[src/rtl/pipe_ctrl_pkg.sv]
// rtl/pipe_ctrl_pkg.sv - shared types and helpers for the pipeline hazard controller
package pipe_ctrl_pkg;

  typedef enum logic [1:0] {
    RUN      = 2'd0,
    MEM_WAIT = 2'd1,
    DISCARD  = 2'd2
  } ctrl_state_t;

  typedef enum logic [1:0] {
    FWD_NONE = 2'b00,
    FWD_W    = 2'b01,
    FWD_M    = 2'b10
  } fwd_sel_t;

  localparam logic [31:0] NOP_INSTR = 32'h00000013;

  // A producer "matches" a source only if it writes a non-x0 register equal to it.
  function automatic logic reg_match(input logic we, input logic [4:0] rd, input logic [4:0] rs);
    return we && (rd != 5'd0) && (rd == rs);
  endfunction

endpackage

[src/rtl/pipe_hazard_ctrl_if.sv]
// rtl/pipe_hazard_ctrl_if.sv - pipeline status inputs and stage control outputs of the hazard controller
interface pipe_hazard_ctrl_if #(
  parameter int CNT_W = 32
);
  logic [4:0]       rs1_d, rs2_d, rs1_e, rs2_e;
  logic [4:0]       rd_e, rd_m, rd_w;
  logic             regwrite_e, regwrite_m, regwrite_w;
  logic             memread_e, pcsrc_e, imem_ready_f;
  logic             dmem_req_m, dmem_ready_m;
  logic             en_pc;
  logic             en_fd, clr_fd, en_de, clr_de;
  logic             en_em, clr_em, en_mw, clr_mw;
  logic [1:0]       fwd_a_e, fwd_b_e;
  logic [CNT_W-1:0] stall_cnt, flush_cnt;

  modport master (
    output rs1_d, rs2_d, rs1_e, rs2_e, rd_e, rd_m, rd_w,
    output regwrite_e, regwrite_m, regwrite_w,
    output memread_e, pcsrc_e, imem_ready_f, dmem_req_m, dmem_ready_m,
    input  en_pc, en_fd, clr_fd, en_de, clr_de, en_em, clr_em, en_mw, clr_mw,
    input  fwd_a_e, fwd_b_e, stall_cnt, flush_cnt
  );

  modport slave (
    input  rs1_d, rs2_d, rs1_e, rs2_e, rd_e, rd_m, rd_w,
    input  regwrite_e, regwrite_m, regwrite_w,
    input  memread_e, pcsrc_e, imem_ready_f, dmem_req_m, dmem_ready_m,
    output en_pc, en_fd, clr_fd, en_de, clr_de, en_em, clr_em, en_mw, clr_mw,
    output fwd_a_e, fwd_b_e, stall_cnt, flush_cnt
  );
endinterface

[src/rtl/sat_counter.sv]
// rtl/sat_counter.sv - event counter that sticks at all-ones instead of wrapping
module sat_counter #(
  parameter int W = 32
) (
  input  logic         clk,
  input  logic         rst_n,
  input  logic         inc,
  output logic [W-1:0] count
);

  logic [W-1:0] r_count;

  always_ff @(posedge clk or negedge rst_n) begin
    if (!rst_n) begin
      r_count <= '0;
    end else if (inc && (r_count != {W{1'b1}})) begin
      r_count <= r_count + 1'b1;
    end
  end

  assign count = r_count;

endmodule

[src/rtl/pipe_hazard_ctrl.sv]
// rtl/pipe_hazard_ctrl.sv - 5-stage pipeline register sequencing: stalls, flushes, memory waits, forwarding
module pipe_hazard_ctrl
  import pipe_ctrl_pkg::*;
#(
  parameter int CNT_W  = 32,
  parameter bit FWD_EN = 1'b1
) (
  input  logic            clk,
  input  logic            rst_n,
  pipe_hazard_ctrl_if.slave bus
);

  ctrl_state_t r_st, w_st_nxt;
  fwd_sel_t    w_fwd_a, w_fwd_b;
  logic        w_lu_haz, w_raw_d, w_dmem_wait, w_flush_inc;
  logic        w_en_pc, w_en_fd, w_clr_fd, w_en_de, w_clr_de;
  logic        w_en_em, w_en_mw;

  always_comb begin
    w_fwd_a = FWD_NONE;
    w_fwd_b = FWD_NONE;
    if (FWD_EN) begin
      if (reg_match(bus.regwrite_m, bus.rd_m, bus.rs1_e))      w_fwd_a = FWD_M;
      else if (reg_match(bus.regwrite_w, bus.rd_w, bus.rs1_e)) w_fwd_a = FWD_W;
      if (reg_match(bus.regwrite_m, bus.rd_m, bus.rs2_e))      w_fwd_b = FWD_M;
      else if (reg_match(bus.regwrite_w, bus.rd_w, bus.rs2_e)) w_fwd_b = FWD_W;
    end
  end

  // Without forwarding, any in-flight producer of a D-stage source must drain first.
  assign w_raw_d = reg_match(bus.regwrite_e, bus.rd_e, bus.rs1_d) ||
                   reg_match(bus.regwrite_e, bus.rd_e, bus.rs2_d) ||
                   reg_match(bus.regwrite_m, bus.rd_m, bus.rs1_d) ||
                   reg_match(bus.regwrite_m, bus.rd_m, bus.rs2_d) ||
                   reg_match(bus.regwrite_w, bus.rd_w, bus.rs1_d) ||
                   reg_match(bus.regwrite_w, bus.rd_w, bus.rs2_d);

  assign w_lu_haz = (bus.memread_e && (bus.rd_e != 5'd0) &&
                     ((bus.rd_e == bus.rs1_d) || (bus.rd_e == bus.rs2_d))) ||
                    (!FWD_EN && w_raw_d);

  assign w_dmem_wait = bus.dmem_req_m && !bus.dmem_ready_m;

  always_ff @(posedge clk or negedge rst_n) begin
    if (!rst_n) r_st <= RUN;
    else        r_st <= w_st_nxt;
  end

  always_comb begin
    w_st_nxt    = r_st;
    w_en_pc     = 1'b1;
    w_en_fd     = 1'b1;
    w_clr_fd    = 1'b0;
    w_en_de     = 1'b1;
    w_clr_de    = 1'b0;
    w_en_em     = 1'b1;
    w_en_mw     = 1'b1;
    w_flush_inc = 1'b0;
    case (r_st)
      DISCARD: begin
        w_en_pc  = 1'b0;
        w_clr_fd = 1'b1;
        if (w_dmem_wait) begin
          w_en_de = 1'b0;
          w_en_em = 1'b0;
          w_en_mw = 1'b0;
        end
        if (bus.imem_ready_f) w_st_nxt = RUN;
      end
      default: begin
        // RUN and MEM_WAIT share rules: MEM_WAIT releases into RUN behaviour the cycle dmem is ready.
        if (w_dmem_wait) begin
          w_en_pc  = 1'b0;
          w_en_fd  = 1'b0;
          w_en_de  = 1'b0;
          w_en_em  = 1'b0;
          w_en_mw  = 1'b0;
          w_st_nxt = MEM_WAIT;
        end else begin
          w_st_nxt = RUN;
          if (bus.pcsrc_e) begin
            w_clr_fd    = 1'b1;
            w_clr_de    = 1'b1;
            w_flush_inc = 1'b1;
            if (!bus.imem_ready_f) w_st_nxt = DISCARD;
          end else if (w_lu_haz) begin
            w_en_pc  = 1'b0;
            w_en_fd  = 1'b0;
            w_clr_de = 1'b1;
          end else if (!bus.imem_ready_f) begin
            w_en_pc  = 1'b0;
            w_clr_fd = 1'b1;
          end
        end
      end
    endcase
  end

  assign bus.en_pc   = rst_n & w_en_pc;
  assign bus.en_fd   = rst_n & w_en_fd;
  assign bus.clr_fd  = rst_n & w_clr_fd;
  assign bus.en_de   = rst_n & w_en_de;
  assign bus.clr_de  = rst_n & w_clr_de;
  assign bus.en_em   = rst_n & w_en_em;
  assign bus.clr_em  = 1'b0;
  assign bus.en_mw   = rst_n & w_en_mw;
  assign bus.clr_mw  = 1'b0;
  assign bus.fwd_a_e = rst_n ? w_fwd_a : FWD_NONE;
  assign bus.fwd_b_e = rst_n ? w_fwd_b : FWD_NONE;

  // A full freeze always holds F/D, so en_fd=0 covers both stall kinds.
  sat_counter #(.W(CNT_W)) u_stall_cnt (
    .clk   (clk),
    .rst_n (rst_n),
    .inc   (!w_en_fd),
    .count (bus.stall_cnt)
  );

  sat_counter #(.W(CNT_W)) u_flush_cnt (
    .clk   (clk),
    .rst_n (rst_n),
    .inc   (w_flush_inc),
    .count (bus.flush_cnt)
  );

endmodule

[src/flat_wrapper.sv]
// flat-port wrapper written by rule: the top's interface ports become plain ports
module pipe_hazard_ctrl_flat import pipe_ctrl_pkg::*;
#(
  parameter int CNT_W  = 32,
  parameter bit FWD_EN = 1'b1
)
  (clk, rst_n, bus_rs1_d, bus_rs2_d, bus_rs1_e, bus_rs2_e, bus_rd_e, bus_rd_m, bus_rd_w, bus_regwrite_e, bus_regwrite_m, bus_regwrite_w, bus_memread_e, bus_pcsrc_e, bus_imem_ready_f, bus_dmem_req_m, bus_dmem_ready_m, bus_en_pc, bus_en_fd, bus_clr_fd, bus_en_de, bus_clr_de, bus_en_em, bus_clr_em, bus_en_mw, bus_clr_mw, bus_fwd_a_e, bus_fwd_b_e, bus_stall_cnt, bus_flush_cnt);
  pipe_hazard_ctrl_if #(.CNT_W(CNT_W)) bus_i ();
  input  logic clk;
  input  logic rst_n;
  input wire logic [$bits(bus_i.rs1_d)-1:0] bus_rs1_d;
  input wire logic [$bits(bus_i.rs2_d)-1:0] bus_rs2_d;
  input wire logic [$bits(bus_i.rs1_e)-1:0] bus_rs1_e;
  input wire logic [$bits(bus_i.rs2_e)-1:0] bus_rs2_e;
  input wire logic [$bits(bus_i.rd_e)-1:0] bus_rd_e;
  input wire logic [$bits(bus_i.rd_m)-1:0] bus_rd_m;
  input wire logic [$bits(bus_i.rd_w)-1:0] bus_rd_w;
  input wire logic [$bits(bus_i.regwrite_e)-1:0] bus_regwrite_e;
  input wire logic [$bits(bus_i.regwrite_m)-1:0] bus_regwrite_m;
  input wire logic [$bits(bus_i.regwrite_w)-1:0] bus_regwrite_w;
  input wire logic [$bits(bus_i.memread_e)-1:0] bus_memread_e;
  input wire logic [$bits(bus_i.pcsrc_e)-1:0] bus_pcsrc_e;
  input wire logic [$bits(bus_i.imem_ready_f)-1:0] bus_imem_ready_f;
  input wire logic [$bits(bus_i.dmem_req_m)-1:0] bus_dmem_req_m;
  input wire logic [$bits(bus_i.dmem_ready_m)-1:0] bus_dmem_ready_m;
  output wire logic [$bits(bus_i.en_pc)-1:0] bus_en_pc;
  output wire logic [$bits(bus_i.en_fd)-1:0] bus_en_fd;
  output wire logic [$bits(bus_i.clr_fd)-1:0] bus_clr_fd;
  output wire logic [$bits(bus_i.en_de)-1:0] bus_en_de;
  output wire logic [$bits(bus_i.clr_de)-1:0] bus_clr_de;
  output wire logic [$bits(bus_i.en_em)-1:0] bus_en_em;
  output wire logic [$bits(bus_i.clr_em)-1:0] bus_clr_em;
  output wire logic [$bits(bus_i.en_mw)-1:0] bus_en_mw;
  output wire logic [$bits(bus_i.clr_mw)-1:0] bus_clr_mw;
  output wire logic [$bits(bus_i.fwd_a_e)-1:0] bus_fwd_a_e;
  output wire logic [$bits(bus_i.fwd_b_e)-1:0] bus_fwd_b_e;
  output wire logic [$bits(bus_i.stall_cnt)-1:0] bus_stall_cnt;
  output wire logic [$bits(bus_i.flush_cnt)-1:0] bus_flush_cnt;
  assign bus_i.rs1_d = bus_rs1_d;
  assign bus_i.rs2_d = bus_rs2_d;
  assign bus_i.rs1_e = bus_rs1_e;
  assign bus_i.rs2_e = bus_rs2_e;
  assign bus_i.rd_e = bus_rd_e;
  assign bus_i.rd_m = bus_rd_m;
  assign bus_i.rd_w = bus_rd_w;
  assign bus_i.regwrite_e = bus_regwrite_e;
  assign bus_i.regwrite_m = bus_regwrite_m;
  assign bus_i.regwrite_w = bus_regwrite_w;
  assign bus_i.memread_e = bus_memread_e;
  assign bus_i.pcsrc_e = bus_pcsrc_e;
  assign bus_i.imem_ready_f = bus_imem_ready_f;
  assign bus_i.dmem_req_m = bus_dmem_req_m;
  assign bus_i.dmem_ready_m = bus_dmem_ready_m;
  assign bus_en_pc = bus_i.en_pc;
  assign bus_en_fd = bus_i.en_fd;
  assign bus_clr_fd = bus_i.clr_fd;
  assign bus_en_de = bus_i.en_de;
  assign bus_clr_de = bus_i.clr_de;
  assign bus_en_em = bus_i.en_em;
  assign bus_clr_em = bus_i.clr_em;
  assign bus_en_mw = bus_i.en_mw;
  assign bus_clr_mw = bus_i.clr_mw;
  assign bus_fwd_a_e = bus_i.fwd_a_e;
  assign bus_fwd_b_e = bus_i.fwd_b_e;
  assign bus_stall_cnt = bus_i.stall_cnt;
  assign bus_flush_cnt = bus_i.flush_cnt;
  pipe_hazard_ctrl #(.CNT_W(CNT_W), .FWD_EN(FWD_EN)) u_core (.clk(clk), .rst_n(rst_n), .bus(bus_i));
endmodule
[config.mk]
export PLATFORM = asap7
export DESIGN_NAME = pipe_hazard_ctrl_flat
export DESIGN_NICKNAME = d
export VERILOG_FILES = /design/src/rtl/pipe_ctrl_pkg.sv /design/src/rtl/pipe_hazard_ctrl_if.sv /design/src/rtl/sat_counter.sv /design/src/rtl/pipe_hazard_ctrl.sv /design/src/flat_wrapper.sv
export SDC_FILE = /design/constraint.sdc
export NUM_CORES = 1
export LEC_CHECK = 0
export BUFFER_PORTS_ARGS = -buffer_cell BUFx2_ASAP7_75t_R
export CAP_MARGIN = 20
export CELL_PAD_IN_SITES_DETAIL_PLACEMENT = 0
export CELL_PAD_IN_SITES_GLOBAL_PLACEMENT = 1
export CORE_UTILIZATION = 46
export CORNER = TC
export DETAILED_ROUTE_END_ITERATION = 8
export PLACE_DENSITY = 0.93
export SYNTH_ARGS = -nofsm -noshare
export SYNTH_HDL_FRONTEND = slang
export SYNTH_SLANG_ARGS = --single-unit
[constraint.sdc]
# times in ps, capacitances in fF
create_clock -name clk -period 970 [get_ports clk]
set_clock_uncertainty 5 [all_clocks]
set_input_delay 194 -clock clk [delete_from_list [all_inputs] [get_ports clk]]
set_output_delay 194 -clock clk [all_outputs]
set_load 5 [all_outputs]
* Yosys cells after proc, flatten, opt, wreduce, memory -nomap -nowiden
Cells that the tools add are included.
Storage, ports and cells: register bits 66, memory bits (read-only) 0, bits in latches 0, memories kept 0, memory bits (writable) 0
Operators by class: divide/modulo/power cells 0, shifts and indexed selects 0, equal/unequal tests 10, reduce and logical (&&, ||, !) cells 17, $add $sub $neg 2, multiply operators 0, mux-type cells 33, $lt $le $gt $ge 0, bitwise operators 5
Operators by type and width (count):
- adder 32 x 1 -> 32 bit, second input constant | 2
- inequality test 32 bit, second input constant | 2
- == test 5 bit | 6
- two-way mux 1 bit | 24
- two-way mux 2 bit | 9
- nonzero test 5 bit | 3
- logical AND 1 bit | 11
- AND 1 bit | 5
- == test 2 bit, second input constant | 1
- zero test 1 bit | 2
- inequality test 2 bit, second input constant | 1
- logical OR 1 bit | 1

* Longest topological paths before layout
Gate-level depths: netlist (run 1).
depth in word-level cells 9, mapped depth 8, mapped depth without buffers 6

* Cells and area by module
A second synthesis (run 1) with hierarchy kept.
Second synthesis, totals: cells, all modules 436, area total of the unflattened synthesis 61.557 um2
Modules (own cells, without submodules):
- sat_counter | instances 2, area each 25.661 um2, cells an instance 177
- pipe_hazard_ctrl | instances 1, area each 10.235 um2, cells an instance 82

* Least setup slack after synthesis (run 1)
No wires, ideal clock.
kind input port to output port, start point in bus_rs2_d[4], end point out bus_clr_fd, arrival time 379.5 ps, cell stages on the path 6, path slack 391.5 ps, data required time 771.0 ps, cell sequence XOR2x2 > OR5x1 > AO21x2 > AO21x1 > AND2x2 > OA21x2
Between the ends: longest elaborated chain between the ends 8
Ends and longest elaborated chain:
- start: declaration | line flat_wrapper.sv:12 | input wire logic [$bits(bus_i.rs2_d)-1:0] bus_rs2_d;
- == test 5 bit
- logical OR 1 bit | line pipe_hazard_ctrl.sv:39 | ((bus.rd_e == bus.rs1_d) || (bus.rd_e == bus.rs2_d))) ||
- logical AND 1 bit | line pipe_hazard_ctrl.sv:38 | assign w_lu_haz = (bus.memread_e && (bus.rd_e != 5'd0) &&
- two-way mux 1 bit | line pipe_hazard_ctrl.sv:86 | end else if (w_lu_haz) begin
- two-way mux 1 bit | line pipe_hazard_ctrl.sv:81 | if (bus.pcsrc_e) begin
- two-way mux 1 bit | line pipe_hazard_ctrl.sv:72 | if (w_dmem_wait) begin
- two-way mux 1 bit | line pipe_hazard_ctrl.sv:59 | case (r_st)
- AND 1 bit | line pipe_hazard_ctrl.sv:101 | assign bus.clr_fd = rst_n & w_clr_fd;
- end: declaration | line flat_wrapper.sv:28 | output wire logic [$bits(bus_i.clr_fd)-1:0] bus_clr_fd;
Every way passes these cells.

* Worst setup path in the final report (run 1)
start point in bus_rd_e[4], end point out bus_clr_fd
Between the ends: longest elaborated chain between the ends 8
Ends and longest elaborated chain:
- start: declaration | line flat_wrapper.sv:15 | input wire logic [$bits(bus_i.rd_e)-1:0] bus_rd_e;
- == test 5 bit or nonzero test 5 bit (tied branches)
- logical OR 1 bit or logical AND 1 bit (tied branches) | line pipe_hazard_ctrl.sv:39, pipe_hazard_ctrl.sv:38
- logical AND 1 bit * | line pipe_hazard_ctrl.sv:38
- two-way mux 1 bit * | line pipe_hazard_ctrl.sv:86
- two-way mux 1 bit * | line pipe_hazard_ctrl.sv:81
- two-way mux 1 bit * | line pipe_hazard_ctrl.sv:72
- two-way mux 1 bit * | line pipe_hazard_ctrl.sv:59
- AND 1 bit * | line pipe_hazard_ctrl.sv:101
Mark *: on every way between the ends. The rest lies on a longest branch, timed or not.

==> results of run 1 <==
placed cells by master, fill, tap and decap left out, types with 3 or more instances in the layout:
| cell | Yosys | final |
|---|---|---|
| BUFx2_ASAP7_75t_R | 6 | 121 |
| INVx1_ASAP7_75t_R | 72 | 72 |
| DFFASRHQNx1_ASAP7_75t_R | 66 | 66 |
| TIEHIx1_ASAP7_75t_R | 1 | 66 |
| XNOR2x2_ASAP7_75t_R | 45 | 45 |
| OR3x1_ASAP7_75t_R | 25 | 25 |
| OR4x1_ASAP7_75t_R | 21 | 21 |
| NOR2x1_ASAP7_75t_R | 18 | 18 |
| XNOR2x1_ASAP7_75t_R | 16 | 16 |
| OR5x1_ASAP7_75t_R | 14 | 14 |
| AND2x2_ASAP7_75t_R | 14 | 14 |
| OA21x2_ASAP7_75t_R | 11 | 11 |
| AND3x1_ASAP7_75t_R | 10 | 10 |
| XOR2x2_ASAP7_75t_R | 9 | 9 |
| BUFx4_ASAP7_75t_R | 0 | 9 |
| OAI21x1_ASAP7_75t_R | 8 | 8 |
| NAND2x1_ASAP7_75t_R | 7 | 7 |
| OR4x2_ASAP7_75t_R | 6 | 6 |
| AND4x1_ASAP7_75t_R | 4 | 4 |
| AO21x1_ASAP7_75t_R | 4 | 4 |
| AOI21x1_ASAP7_75t_R | 4 | 4 |
| AND5x1_ASAP7_75t_R | 3 | 3 |
per-stage QoR:
| stage | hold slack [ps] | setup WS (ps) |
|---|---|---|
| finish | 54.6 | 353 |
| global route | 55.8 | 347 |
| CTS | 55.0 | 354 |
| detailed placement | 55.2 | 355 |
| global placement | 54.4 | 354 |
| floorplan | 52.1 | 392 |
routing by layer:
metal	global-route usage [%]	vias to the layer above	wire length, um
M7	0	-	0
M6	0	0	0
M5	3.87	0	70
M4	3.10	87	107
M3	15.9	251	544
M2	16.4	2152	391
M1	-	1550	-
power groups by stage:
stage	Sequential [uW]	Combinational, uW	Clock (uW)
4_1_cts	91.2	81.2	59.4
5_1_grt	92.2	84.1	62.1
6_report	91.1	80.6	58.2
3_5_place_dp	93.1	81.0	0
2_1_floorplan	91.0	60.1	0
3_3_place_gp	92.5	80.3	0
final timing paths:
path                                                    from                      endpoint  slack [ps]  depth (start not counted)
worst max-delay path                             bus_rd_e[4]                    bus_clr_fd         353                          8
max in group asynchronous                              rst_n   u_core.u_stall_cnt.count[2]         703                          2
worst min-delay path            u_core.u_flush_cnt.count[31]  u_core.u_flush_cnt.count[31]          55                          1
min in group asynchronous                              rst_n                u_core.r_st[1]         142                          1
worst min register to register  u_core.u_flush_cnt.count[31]  u_core.u_flush_cnt.count[31]          55                          1
worst max register to register   u_core.u_stall_cnt.count[1]  u_core.u_stall_cnt.count[15]         540                          6
sequential cells by signal (all words and copies together) (netlist names):
register                  count
u_core.r_st                   2
u_core.u_stall_cnt.count     32
u_core.u_flush_cnt.count     32
logic make-up (layout without fill, tap and decap cells):
family | count (synthesis) | in the layout | share of synthesized area [%]
and+or+nand+nor | 130 | 130 | 22.2
buffers and inverters | 84 | 207 | 7.84
xor gates and xnor gates | 71 | 71 | 19.9
DFF | 66 | 66 | 42.9
AOI/OAI and AO/OA | 35 | 35 | 6.97
other | 2 | 68 | 0.150
final cells by class:
cell class	instances	area, um^2
Clock buffer	15	1.69
Clock inverter	1	0.0729
Fill cell	648	51.7
Inverter	72	3.15
Multi-Input combinational cell	236	28.7
Sequential cell	66	25.0
Tap cell	82	2.39
Tie cell	68	2.97
Timing Repair Buffer	119	8.69
==> metrics.txt, run 1 <==
# TYPE chip_impl_metric gauge
chip_impl_metric{name="cts_buffers",unit=""} 9
chip_impl_metric{name="largest_net_degree_at_the_start_of_global_routing",unit=""} 49
chip_impl_metric{name="ctsResizeCount",unit=""} 0
chip_impl_metric{name="placed_cells",unit=""} 643
chip_impl_info{name="clk_root_buffer_cell",value="BUFx4_ASAP7_75t_R"} 1
chip_impl_metric{name="worst_pin_slew",unit="ps"} 147
chip_impl_metric{name="critPathArrivalTime",unit="ps"} 418
chip_impl_metric{name="hold_bufs_inserted_after_cts",unit=""} 0
chip_impl_info{name="worstHoldPathType",value="flip-flop to flip-flop"} 1
chip_impl_metric{name="drv.max_cap_violation_count",unit=""} 0
chip_impl_metric{name="max_slew_margin",unit="%"} 54.0
chip_impl_metric{name="share_clk_of_total_power",unit="%"} 25.3
chip_impl_metric{name="via_to_cell_ratio",unit=""} 6.13
chip_impl_metric{name="layout-area-overhead-vs-synth",unit="%"} 24.5
chip_impl_metric{name="ios",unit=""} 122
chip_impl_metric{name="maximum_level_of_the_cts_h_tree",unit=""} 3
chip_impl_metric{name="fp.dieW",unit="um"} 13.3
chip_impl_metric{name="clk_transition_reported_paths",unit="ps"} 21
chip_impl_metric{name="timing.final.hold_violations",unit=""} 0
chip_impl_metric{name="final.period_utilization",unit="%"} 63.6
chip_impl_metric{name="timing.final.crit_period",unit="ps"} 617
chip_impl_metric{name="fin_nets",unit=""} 617
chip_impl_metric{name="layout-drive-gt1-share",unit="%"} 39.9
chip_impl_info{name="path_class",value="input pin to output port"} 1
chip_impl_metric{name="cell_internal_pwr",unit="uW"} 143
chip_impl_metric{name="critPathRequiredTime",unit="ps"} 771
chip_impl_metric{name="post-route-cell-area",unit="um^2"} 72.7
chip_impl_metric{name="drtIter0Drc",unit=""} 65
chip_impl_metric{name="share_of_the_yosys_chip_area_belonging_to_registers",unit="%"} 42.9
chip_impl_metric{name="route.detailed.drc",unit=""} 0
chip_impl_metric{name="p_seq_share",unit="%"} 39.6
chip_impl_metric{name="timing.final.max_slew_violations",unit=""} 0
chip_impl_metric{name="fp-row-count",unit=""} 41
chip_impl_metric{name="clock_latency",unit="ps"} 62
chip_impl_metric{name="post_drt_wl_per_cell",unit="um"} 1.69
chip_impl_metric{name="detailroute.via_count",unit=""} 4040
chip_impl_metric{name="design.die.area",unit="um^2"} 176
chip_impl_info{name="setup.worst_path.start_class",value="input pin"} 1
chip_impl_metric{name="drt.antenna.violating_nets",unit=""} 0
chip_impl_info{name="synthTopCellsByCount",value="INVx1_ASAP7_75t_R, DFFASRHQNx1_ASAP7_75t_R, XNOR2x2_ASAP7_75t_R"} 1
chip_impl_metric{name="total_power",unit="uW"} 230
chip_impl_info{name="rsz_0062_raised_after_global_routing",value="no"} 1
chip_impl_metric{name="number_of_buffers_added_for_setup_after_cts",unit=""} 0
chip_impl_metric{name="chipHeight",unit="um"} 13.3
chip_impl_metric{name="worstPathBufferInverterCount",unit=""} 2
chip_impl_info{name="post-synth-top-count-cell",value="INVx1_ASAP7_75t_R"} 1
chip_impl_metric{name="synthDominantCellAreaShare",unit="%"} 42.9
chip_impl_metric{name="detailed_placer_s_ending_hpwl",unit="um"} 904
chip_impl_metric{name="drt_first_pass_iters",unit=""} 4
chip_impl_metric{name="io_buffers",unit=""} 118
chip_impl_metric{name="power.switching_fraction",unit="%"} 38.0
chip_impl_info{name="yosys_most_used_dff",value="DFFASRHQNx1_ASAP7_75t_R"} 1
chip_impl_metric{name="syn_area",unit="um^2"} 58.4
chip_impl_metric{name="postSynthAreaPerCell",unit="um^2"} 0.150
chip_impl_metric{name="finalCoreUtilization",unit="%"} 58.4
chip_impl_info{name="status",value="finished, final reports clean"} 1
chip_impl_info{name="yosys-top-cells-area",value="DFFASRHQNx1_ASAP7_75t_R, XNOR2x2_ASAP7_75t_R, INVx1_ASAP7_75t_R"} 1
chip_impl_metric{name="grt.total_usage",unit="%"} 7.94
chip_impl_metric{name="synth_seq_cells",unit=""} 66
chip_impl_metric{name="cp_slowest_stage_delay",unit="ps"} 47
chip_impl_metric{name="core_area",unit="um^2"} 124
chip_impl_metric{name="async_flop_share",unit="%"} 100
chip_impl_metric{name="p_switching",unit="uW"} 87.3
chip_impl_metric{name="grt_pass1_vias",unit=""} 4046
chip_impl_metric{name="rd_place_congestion",unit=""} 0.538
chip_impl_metric{name="globalRoute.totalOverflow",unit=""} 0
chip_impl_metric{name="power.density_cell_area",unit="nW/um^2"} 3160
chip_impl_metric{name="finalWirelength",unit="mm"} 1.11
chip_impl_metric{name="combinationalPowerShare",unit="%"} 35.0
chip_impl_metric{name="cts.path.max_buffers",unit=""} 2
chip_impl_metric{name="totalNegativeSetupSlack",unit="ps"} 0
chip_impl_info{name="critical_path.endpoint_type",value="output port"} 1
chip_impl_metric{name="distinct_cell_type_count_of_the_synthesized_netlist",unit=""} 41
chip_impl_metric{name="netlist_instances",unit=""} 388
chip_impl_info{name="post_synthesis_cell_type_with_the_largest_combined_area",value="DFFASRHQNx1_ASAP7_75t_R"} 1
chip_impl_metric{name="cp_max_fo",unit=""} 4
chip_impl_metric{name="achievable-frequency",unit="GHz"} 1.62
chip_impl_metric{name="setup_viol_count_final",unit=""} 0
chip_impl_metric{name="placedInstanceArea",unit="um^2"} 70.9
chip_impl_metric{name="p_leak",unit="uW"} 0.0533
chip_impl_info{name="crit_chain",value="BUFx2 > XOR2x2 > OR5x1 > AO21x2 > AO21x1 > AND2x2 > OA21x2 > BUFx2"} 1
chip_impl_metric{name="tritoncts_num_sinks",unit=""} 66
chip_impl_metric{name="power.ir.vdd_worst",unit="mV"} 2.00
chip_impl_info{name="crit_path_slowest_cell",value="OR5x1_ASAP7_75t_R"} 1
chip_impl_metric{name="layout.cells.non_filler",unit=""} 659
chip_impl_info{name="critical-path-top-delay-family",value="compound AO/OA/AOI/OAI gates"} 1
chip_impl_metric{name="grt_first_pass_wirelength",unit="mm"} 1.83
chip_impl_metric{name="synthesis.yosys.warnings",unit=""} 1
chip_impl_metric{name="starting_density",unit="%"} 46.9
chip_impl_info{name="critPathMostFrequentCell",value="BUFx2_ASAP7_75t_R"} 1
chip_impl_metric{name="antennaDiodeCount",unit=""} 0
chip_impl_info{name="tritoncts",value="built"} 1
Power figures use the tool's default switching activity.
==> run 2, diff against run 1 <==
--- a/config.mk
+++ b/config.mk
@@ -9,10 +9,10 @@
 export CAP_MARGIN = 20
 export CELL_PAD_IN_SITES_DETAIL_PLACEMENT = 0
 export CELL_PAD_IN_SITES_GLOBAL_PLACEMENT = 1
-export CORE_UTILIZATION = 46
+export CORE_UTILIZATION = 43
 export CORNER = TC
 export DETAILED_ROUTE_END_ITERATION = 8
-export PLACE_DENSITY = 0.93
+export PLACE_DENSITY = 0.88
 export SYNTH_ARGS = -nofsm -noshare
 export SYNTH_HDL_FRONTEND = slang
 export SYNTH_SLANG_ARGS = --single-unit
==> constraint.sdc (replaced) <==
# times in ps, capacitances in fF
create_clock -name clk -period 645 [get_ports clk]
set_clock_uncertainty 5 [all_clocks]
set_input_delay 129 -clock clk [delete_from_list [all_inputs] [get_ports clk]]
set_output_delay 129 -clock clk [all_outputs]
set_load 5 [all_outputs]
==> run 2 against run 1 <==
Against the previous run: worst setup slack worse by 190 ps; routed wire length is 2.5% higher; final area increased by 0.24%; sequential share of layout area fell by 0.083 points; via count rose by 4.0%; worst hold slack improved by 0.30 ps; register-to-register slack got worse by 330 ps; sequential power is 50% higher; global-route usage decreased by 0.082 points; first-iteration DRC count rose by 48%; clock power up 60%; sequential cell count did not move; highest routed layer unchanged.
==> metrics.txt, run 2 (synthesis gave the netlist of run 1 again) <==
# TYPE chip_impl_metric gauge
chip_impl_info{name="setup.worst_path.start_class",value="input pin"} 1
chip_impl_info{name="worst_hold_path.endpoint",value="u_core.u_stall_cnt.count[30]"} 1
chip_impl_metric{name="timing.final.hold_violations",unit=""} 0
chip_impl_metric{name="total_power",unit="uW"} 351
chip_impl_metric{name="routed-wl-m4",unit="um"} 101
chip_impl_metric{name="hold_bufs_inserted_after_cts",unit=""} 0
chip_impl_metric{name="starting_density",unit="%"} 44.3
chip_impl_info{name="critical_path.endpoint_type",value="output port"} 1
chip_impl_metric{name="drt.antenna.violating_nets",unit=""} 0
chip_impl_info{name="status",value="finished, final reports clean"} 1
chip_impl_metric{name="area.sequential",unit="um^2"} 25.0
chip_impl_metric{name="layout.filler_cells",unit=""} 707
chip_impl_metric{name="achievable-frequency",unit="GHz"} 2.06
chip_impl_metric{name="clock_latency",unit="ps"} 64
chip_impl_metric{name="tritoncts_num_sinks",unit=""} 66
chip_impl_metric{name="route.detailed.drc",unit=""} 0
chip_impl_metric{name="critPathArrivalTime",unit="ps"} 351
chip_impl_info{name="critPathMostFrequentCell",value="BUFx2_ASAP7_75t_R"} 1
chip_impl_metric{name="critPathRequiredTime",unit="ps"} 511
chip_impl_info{name="globalRoute.busiestLayer",value="M2"} 1
chip_impl_metric{name="placedInstanceArea",unit="um^2"} 71.0
chip_impl_metric{name="drtIter0Drc",unit=""} 96
chip_impl_metric{name="grt_first_pass_wirelength",unit="mm"} 1.87
chip_impl_metric{name="power.density_cell_area",unit="nW/um^2"} 4820
chip_impl_metric{name="layout-drive-gt1-share",unit="%"} 39.9
chip_impl_metric{name="m4_usage",unit="%"} 2.69
chip_impl_metric{name="totalNegativeSetupSlack",unit="ps"} 0
chip_impl_info{name="most_used_cells_in_the_layout_excluding_fill_and_tap_cells",value="BUFx2_ASAP7_75t_R, INVx1_ASAP7_75t_R, DFFASRHQNx1_ASAP7_75t_R, TIEHIx1_ASAP7_75t_R, XNOR2x2_ASAP7_75t_R"} 1
chip_impl_metric{name="reg2reg_setup_slack",unit="ps"} 214
chip_impl_metric{name="via_to_cell_ratio",unit=""} 6.36
chip_impl_metric{name="timing.final.crit_period",unit="ps"} 485
chip_impl_info{name="rsz_0062_raised_after_global_routing",value="no"} 1
chip_impl_metric{name="reg2reg_depth",unit=""} 6
chip_impl_metric{name="wl_m3",unit="um"} 558
chip_impl_metric{name="antennaDiodeCount",unit=""} 0
chip_impl_metric{name="detailed_placer_s_ending_hpwl",unit="um"} 898
chip_impl_metric{name="cts.path.max_buffers",unit=""} 2
chip_impl_info{name="timing.rr.start",value="u_core.u_stall_cnt.count[1]"} 1
chip_impl_metric{name="drv.max_cap_violation_count",unit=""} 0
chip_impl_metric{name="groute.layer.m2.usage",unit="%"} 16.3
chip_impl_metric{name="power.ir.vdd_worst",unit="mV"} 2.19
chip_impl_metric{name="setup_viol_count_final",unit=""} 0
chip_impl_metric{name="fp-row-count",unit=""} 42
chip_impl_metric{name="setup_ws",unit="ps"} 160
chip_impl_metric{name="preCtsSetupSlack",unit="ps"} 160
chip_impl_metric{name="finalWirelength",unit="mm"} 1.14
chip_impl_metric{name="m3_usage",unit="%"} 15.5
chip_impl_metric{name="fp.dieW",unit="um"} 13.7
chip_impl_metric{name="fin_worst_hold_slack",unit="ps"} 54.9
chip_impl_info{name="worstHoldPathType",value="flip-flop to flip-flop"} 1
chip_impl_metric{name="timing.final.max_slew_violations",unit=""} 0
chip_impl_metric{name="ctsResizeCount",unit=""} 0
chip_impl_metric{name="cts_buffers",unit=""} 9
chip_impl_metric{name="chipHeight",unit="um"} 13.7
chip_impl_info{name="tritoncts",value="built"} 1
chip_impl_metric{name="drt_first_pass_iters",unit=""} 3
chip_impl_metric{name="post-route-cell-area",unit="um^2"} 72.8
chip_impl_metric{name="cp_max_fo",unit=""} 4
chip_impl_metric{name="largest_net_degree_at_the_start_of_global_routing",unit=""} 67
chip_impl_metric{name="p_leak",unit="uW"} 0.0535
chip_impl_metric{name="maximum_level_of_the_cts_h_tree",unit=""} 3
chip_impl_metric{name="clk_transition_reported_paths",unit="ps"} 20
chip_impl_metric{name="fin_nets",unit=""} 617
chip_impl_metric{name="post_drt_wl_per_cell",unit="um"} 1.73
chip_impl_metric{name="globalRoute.totalOverflow",unit=""} 0
chip_impl_info{name="path_class",value="input pin to output port"} 1
chip_impl_metric{name="worst_pin_slew",unit="ps"} 203
chip_impl_metric{name="grt_pass1_vias",unit=""} 4109
chip_impl_info{name="layout.cells.most_common",value="BUFx2_ASAP7_75t_R"} 1
chip_impl_metric{name="number_of_buffers_added_for_setup_after_cts",unit=""} 0
chip_impl_metric{name="ios",unit=""} 122
chip_impl_info{name="crit_chain",value="BUFx2 > XOR2x1 > OR5x1 > AO21x2 > AO21x1 > AND2x2 > OA21x2 > BUFx2"} 1
chip_impl_metric{name="io_buffers",unit=""} 118
chip_impl_info{name="worst_min_path_start",value="u_core.u_stall_cnt.count[30]"} 1
chip_impl_metric{name="rd_place_congestion",unit=""} 0.549
chip_impl_metric{name="final.period_utilization",unit="%"} 75.1
chip_impl_metric{name="core_area",unit="um^2"} 132
chip_impl_metric{name="wirelength_m2",unit="um"} 400
chip_impl_info{name="clk_root_buffer_cell",value="BUFx4_ASAP7_75t_R"} 1
chip_impl_info{name="crit_path_slowest_cell",value="OR5x1_ASAP7_75t_R"} 1
chip_impl_metric{name="detailroute.via_count",unit=""} 4201
chip_impl_metric{name="layout-area-overhead-vs-synth",unit="%"} 24.8
chip_impl_metric{name="multi_input_comb_area",unit="um^2"} 28.7
chip_impl_metric{name="cp_slowest_stage_delay",unit="ps"} 46
chip_impl_info{name="rr_endpoint",value="u_core.u_stall_cnt.count[15]"} 1
chip_impl_metric{name="min_delay_path_depth",unit=""} 1
chip_impl_metric{name="max_slew_margin",unit="%"} 36.7
chip_impl_metric{name="grt.total_usage",unit="%"} 7.86
chip_impl_metric{name="design.die.area",unit="um^2"} 186
run 2: changes by cell type in the layout (fill, tap and decap cells not counted), sizes merged:
cell  before  now
BUF      134  132
INV       73   75
run 2: per-layer routing:
metal  part of all wire, %  vias to the layer above
M6                       0                        0
M7                       0                        -
M4                     8.8                       94
M1                       -                     1556
M5                     7.2                        0
M3                      49                      237
M2                      35                     2314
run 2: worst max path at each step:
stage / depth (start not counted) / from / endpoint
after floorplan: 6 / bus_rs2_d[4] / bus_clr_fd
after global placement: 8 / bus_rd_e[0] / bus_clr_fd
after detailed placement: 8 / bus_rd_e[0] / bus_clr_fd
after CTS: 8 / bus_rd_e[0] / bus_clr_fd
after global routing: 8 / bus_rd_e[0] / bus_clr_fd
final: 8 / bus_rd_e[0] / bus_clr_fd
run 2: through the flow:
step / utilization (%) / instances
after detailed placement: 53.9 / 645
after global placement: 53.9 / 645
after CTS: 55.3 / 661
after global routing: 55.3 / 661
final: 55.3 / 661
after floorplan: - / 454
run 2: final cells by class:
class                           count  area share [%]
Clock buffer                       13            2.26
Tie cell                           68            4.08
Multi-Input combinational cell    236            39.4
Clock inverter                      3           0.320
Tap cell                           84            3.36
Timing Repair Buffer              119            11.9
Sequential cell                    66            34.3
Inverter                           72            4.32
run 2: power by group:
part           internal (uW)  leakage, uW  switching (uW)
clock network           48.8      0.00235            44.5
registers                117       0.0114            19.7
logic                   50.3       0.0398            70.8
total                    216       0.0535             135
run 2: critical path, delay by kind of cell:
| kind | cells | cell delay [ps] |
|---|---|---|
| AOI/OAI and AO/OA | 3 | 76 |
| and+or+nand+nor | 2 | 71 |
| buffers and inverters | 2 | 48 |
| xor gates and xnor gates | 1 | 26 |
==> run 3, diff against run 2 <==
--- a/config.mk
+++ b/config.mk
@@ -9,10 +9,10 @@
 export CAP_MARGIN = 20
 export CELL_PAD_IN_SITES_DETAIL_PLACEMENT = 0
 export CELL_PAD_IN_SITES_GLOBAL_PLACEMENT = 1
-export CORE_UTILIZATION = 43
+export CORE_UTILIZATION = 39
 export CORNER = TC
 export DETAILED_ROUTE_END_ITERATION = 8
-export PLACE_DENSITY = 0.88
+export PLACE_DENSITY = 0.85
 export SYNTH_ARGS = -nofsm -noshare
 export SYNTH_HDL_FRONTEND = slang
 export SYNTH_SLANG_ARGS = --single-unit
==> constraint.sdc (replaced) <==
# times in ps, capacitances in fF
create_clock -name clk -period 420 [get_ports clk]
set_clock_uncertainty 5 [all_clocks]
set_input_delay 84 -clock clk [delete_from_list [all_inputs] [get_ports clk]]
set_output_delay 84 -clock clk [all_outputs]
set_load 5 [all_outputs]
==> run 3 against run 2 <==
Against the previous run: worst setup slack got worse by 140 ps; critical path depth did not move; clock power grew 36%; count of clock-buffer cells in the layout fell by 3; first-iteration DRC count decreased by 13%; global-route usage decreased by 0.42 points; final cell count up 2.3%; largest cell class unchanged; via count down 0.67%; sequential cell count stayed put; final area is 1.0% higher; sequential power increased by 51%; routed wire length increased by 3.2%.
==> metrics.txt, run 3 (synthesis gave the netlist of run 1 again) <==
# TYPE chip_impl_metric gauge
chip_impl_metric{name="drv.max_cap_violation_count",unit=""} 0
chip_impl_metric{name="antennaDiodeCount",unit=""} 0
chip_impl_metric{name="cts_buffers",unit=""} 9
chip_impl_metric{name="cp_slowest_stage_delay",unit="ps"} 47
chip_impl_metric{name="number_of_buffers_added_for_setup_after_cts",unit=""} 0
chip_impl_metric{name="drtIter0Drc",unit=""} 84
chip_impl_metric{name="fp.dieW",unit="um"} 14.2
chip_impl_metric{name="fin_nets",unit=""} 626
chip_impl_metric{name="grt_pass1_vias",unit=""} 4204
chip_impl_metric{name="detailed_placer_s_ending_hpwl",unit="um"} 962
chip_impl_metric{name="critPathRequiredTime",unit="ps"} 331
chip_impl_metric{name="ctsResizeCount",unit=""} 0
chip_impl_metric{name="achievable-frequency",unit="GHz"} 2.51
chip_impl_metric{name="drt_first_pass_iters",unit=""} 3
chip_impl_metric{name="starting_density",unit="%"} 39.4
chip_impl_info{name="critical-path-top-delay-family",value="compound AO/OA/AOI/OAI gates"} 1
chip_impl_metric{name="tritoncts_num_sinks",unit=""} 66
chip_impl_metric{name="worst_pin_slew",unit="ps"} 131
chip_impl_metric{name="final.period_utilization",unit="%"} 94.7
chip_impl_metric{name="cp_max_fo",unit=""} 4
chip_impl_metric{name="critPathArrivalTime",unit="ps"} 309
chip_impl_metric{name="power.ir.vdd_worst",unit="mV"} 1.76
chip_impl_metric{name="layout-area-overhead-vs-synth",unit="%"} 26.1
chip_impl_metric{name="hold_bufs_inserted_after_cts",unit=""} 0
chip_impl_metric{name="clock_latency",unit="ps"} 64
chip_impl_metric{name="timing.final.crit_period",unit="ps"} 398
chip_impl_info{name="path_class",value="input pin to output port"} 1
chip_impl_metric{name="p_leak",unit="uW"} 0.0546
chip_impl_metric{name="timing.final.max_slew_violations",unit=""} 0
chip_impl_metric{name="drt.antenna.violating_nets",unit=""} 0
chip_impl_metric{name="setup_viol_count_final",unit=""} 0
chip_impl_metric{name="layout-drive-gt1-share",unit="%"} 40.8
chip_impl_metric{name="post_drt_wl_per_cell",unit="um"} 1.74
chip_impl_metric{name="io_buffers",unit=""} 118
chip_impl_info{name="most_used_cells_in_the_layout_excluding_fill_and_tap_cells",value="BUFx2_ASAP7_75t_R, INVx1_ASAP7_75t_R, DFFASRHQNx1_ASAP7_75t_R, TIEHIx1_ASAP7_75t_R, XNOR2x2_ASAP7_75t_R"} 1
chip_impl_metric{name="wirelength_m2",unit="um"} 403
chip_impl_metric{name="worstPathBufferInverterCount",unit=""} 2
chip_impl_metric{name="chipHeight",unit="um"} 14.2
chip_impl_info{name="setup.worst_path.start_class",value="input pin"} 1
chip_impl_info{name="critPathMostFrequentCell",value="BUFx2_ASAP7_75t_R"} 1
chip_impl_metric{name="grt_first_pass_wirelength",unit="mm"} 1.92
chip_impl_info{name="crit_path_slowest_cell",value="OR5x1_ASAP7_75t_R"} 1
chip_impl_metric{name="design.die.area",unit="um^2"} 203
chip_impl_metric{name="globalRoute.totalOverflow",unit=""} 0
chip_impl_metric{name="rd_place_congestion",unit=""} 0.543
chip_impl_info{name="status",value="finished, final reports clean"} 1
chip_impl_info{name="clk_root_buffer_cell",value="BUFx4_ASAP7_75t_R"} 1
chip_impl_metric{name="fp-row-count",unit=""} 45
chip_impl_metric{name="totalNegativeSetupSlack",unit="ps"} 0
chip_impl_metric{name="route.detailed.drc",unit=""} 0
chip_impl_info{name="critical_path.endpoint_type",value="output port"} 1
chip_impl_info{name="crit_chain",value="BUFx2 > XOR2x1 > OR5x1 > AO21x2 > AO21x1 > AND2x2 > OA21x2 > BUFx2"} 1
chip_impl_info{name="worstHoldPathType",value="input pin to flip-flop"} 1
chip_impl_metric{name="core_area",unit="um^2"} 148
chip_impl_metric{name="routed-wl-m4",unit="um"} 104
chip_impl_info{name="tritoncts",value="built"} 1
chip_impl_metric{name="wl_m3",unit="um"} 603
chip_impl_metric{name="via_to_cell_ratio",unit=""} 6.17
chip_impl_metric{name="timing.final.hold_violations",unit=""} 0
chip_impl_info{name="rsz_0062_raised_after_global_routing",value="no"} 1
chip_impl_metric{name="max_slew_margin",unit="%"} 59.1
chip_impl_metric{name="power.density_cell_area",unit="nW/um^2"} 7200
chip_impl_metric{name="largest_net_degree_at_the_start_of_global_routing",unit=""} 41
chip_impl_metric{name="grt.total_usage",unit="%"} 7.45
chip_impl_metric{name="clk_transition_reported_paths",unit="ps"} 23
chip_impl_metric{name="detailroute.via_count",unit=""} 4173
chip_impl_metric{name="maximum_level_of_the_cts_h_tree",unit=""} 3
chip_impl_info{name="layout.cells.most_common",value="BUFx2_ASAP7_75t_R"} 1
chip_impl_metric{name="ios",unit=""} 122
chip_impl_metric{name="cts.path.max_buffers",unit=""} 2
chip_impl_metric{name="finalWirelength",unit="mm"} 1.18
chip_impl_metric{name="finalCoreUtilization",unit="%"} 49.6
[run 3: changes by cell type in the layout (fill, tap and decap cells not counted)]
cell | before | now
BUFx8_ASAP7_75t_R | 3 | 0
BUFx3_ASAP7_75t_R | 1 | 9
BUFx6f_ASAP7_75t_R | 0 | 1
INVx3_ASAP7_75t_R | 2 | 4
INVx5_ASAP7_75t_R | 0 | 1
[run 3: final cells by class]
class | count | area (um^2)
Fill cell | 784 | 74.7
Clock buffer | 10 | 1.12
Timing Repair Buffer | 128 | 9.54
Tie cell | 68 | 2.97
Clock inverter | 6 | 0.481
Sequential cell | 66 | 25.0
Tap cell | 90 | 2.62
Multi-Input combinational cell | 236 | 28.7
Inverter | 72 | 3.15
[run 3: routing by layer]
| metal | part of all wire, % | vias to the layer above | track usage [%] |
|---|---|---|---|
| M6 | 0 | 0 | 0 |
| M1 | - | 1570 | - |
| M7 | 0 | - | 0 |
| M5 | 5.6 | 2 | 2.69 |
| M2 | 34 | 2291 | 14.6 |
| M3 | 51 | 222 | 15.5 |
| M4 | 8.8 | 88 | 3.61 |
[run 3: stage by stage]
stage          hold WS (ps)  cells  worst slack [ps]  instance area [um^2]  power [uW]
2_1_floorplan          52.1    454              61.5                  61.3         349
3_3_place_gp           54.4    660              24.6                  72.0         405
3_5_place_dp           54.3    660              22.2                  72.0         408
4_1_cts                32.2    676              22.2                  73.6         533
5_1_grt                30.2    676              17.4                  73.6         548
6_report               33.6    676              22.4                  73.6         530
[run 3: power breakdown]
| group | internal [uW] | switching (uW) | leakage (uW) |
|---|---|---|---|
| Sequential | 180 | 27.3 | 0.0114 |
| Clock | 54.8 | 72.4 | 0.00192 |
| Combinational | 81.7 | 114 | 0.0414 |
[run 3: worst register-to-register path, delay by kind of cell, from the launching register on]
kind,cells,stage delay [ps]
AO/OA/AOI/OAI,1,49
flip-flops,1,81
XOR/XNOR,1,31
AND/OR/NAND/NOR,4,196
[run 3: path summary, 6_finish.rpt]
kind | endpoint | startpoint | slack (ps) | depth (start not counted)
worst min register to register | u_core.u_flush_cnt.count[31] | u_core.u_flush_cnt.count[31] | 54 | 1
worst max register to register | u_core.u_flush_cnt.count[7] | u_core.u_flush_cnt.count[25] | 42 | 6
worst max-delay path | bus_clr_fd | bus_rd_e[0] | 22 | 8
worst min-delay path | u_core.r_st[0] | bus_dmem_req_m | 34 | 2
min in group asynchronous | u_core.r_st[0] | rst_n | 46 | 2
max in group asynchronous | u_core.u_stall_cnt.count[6] | rst_n | 315 | 2
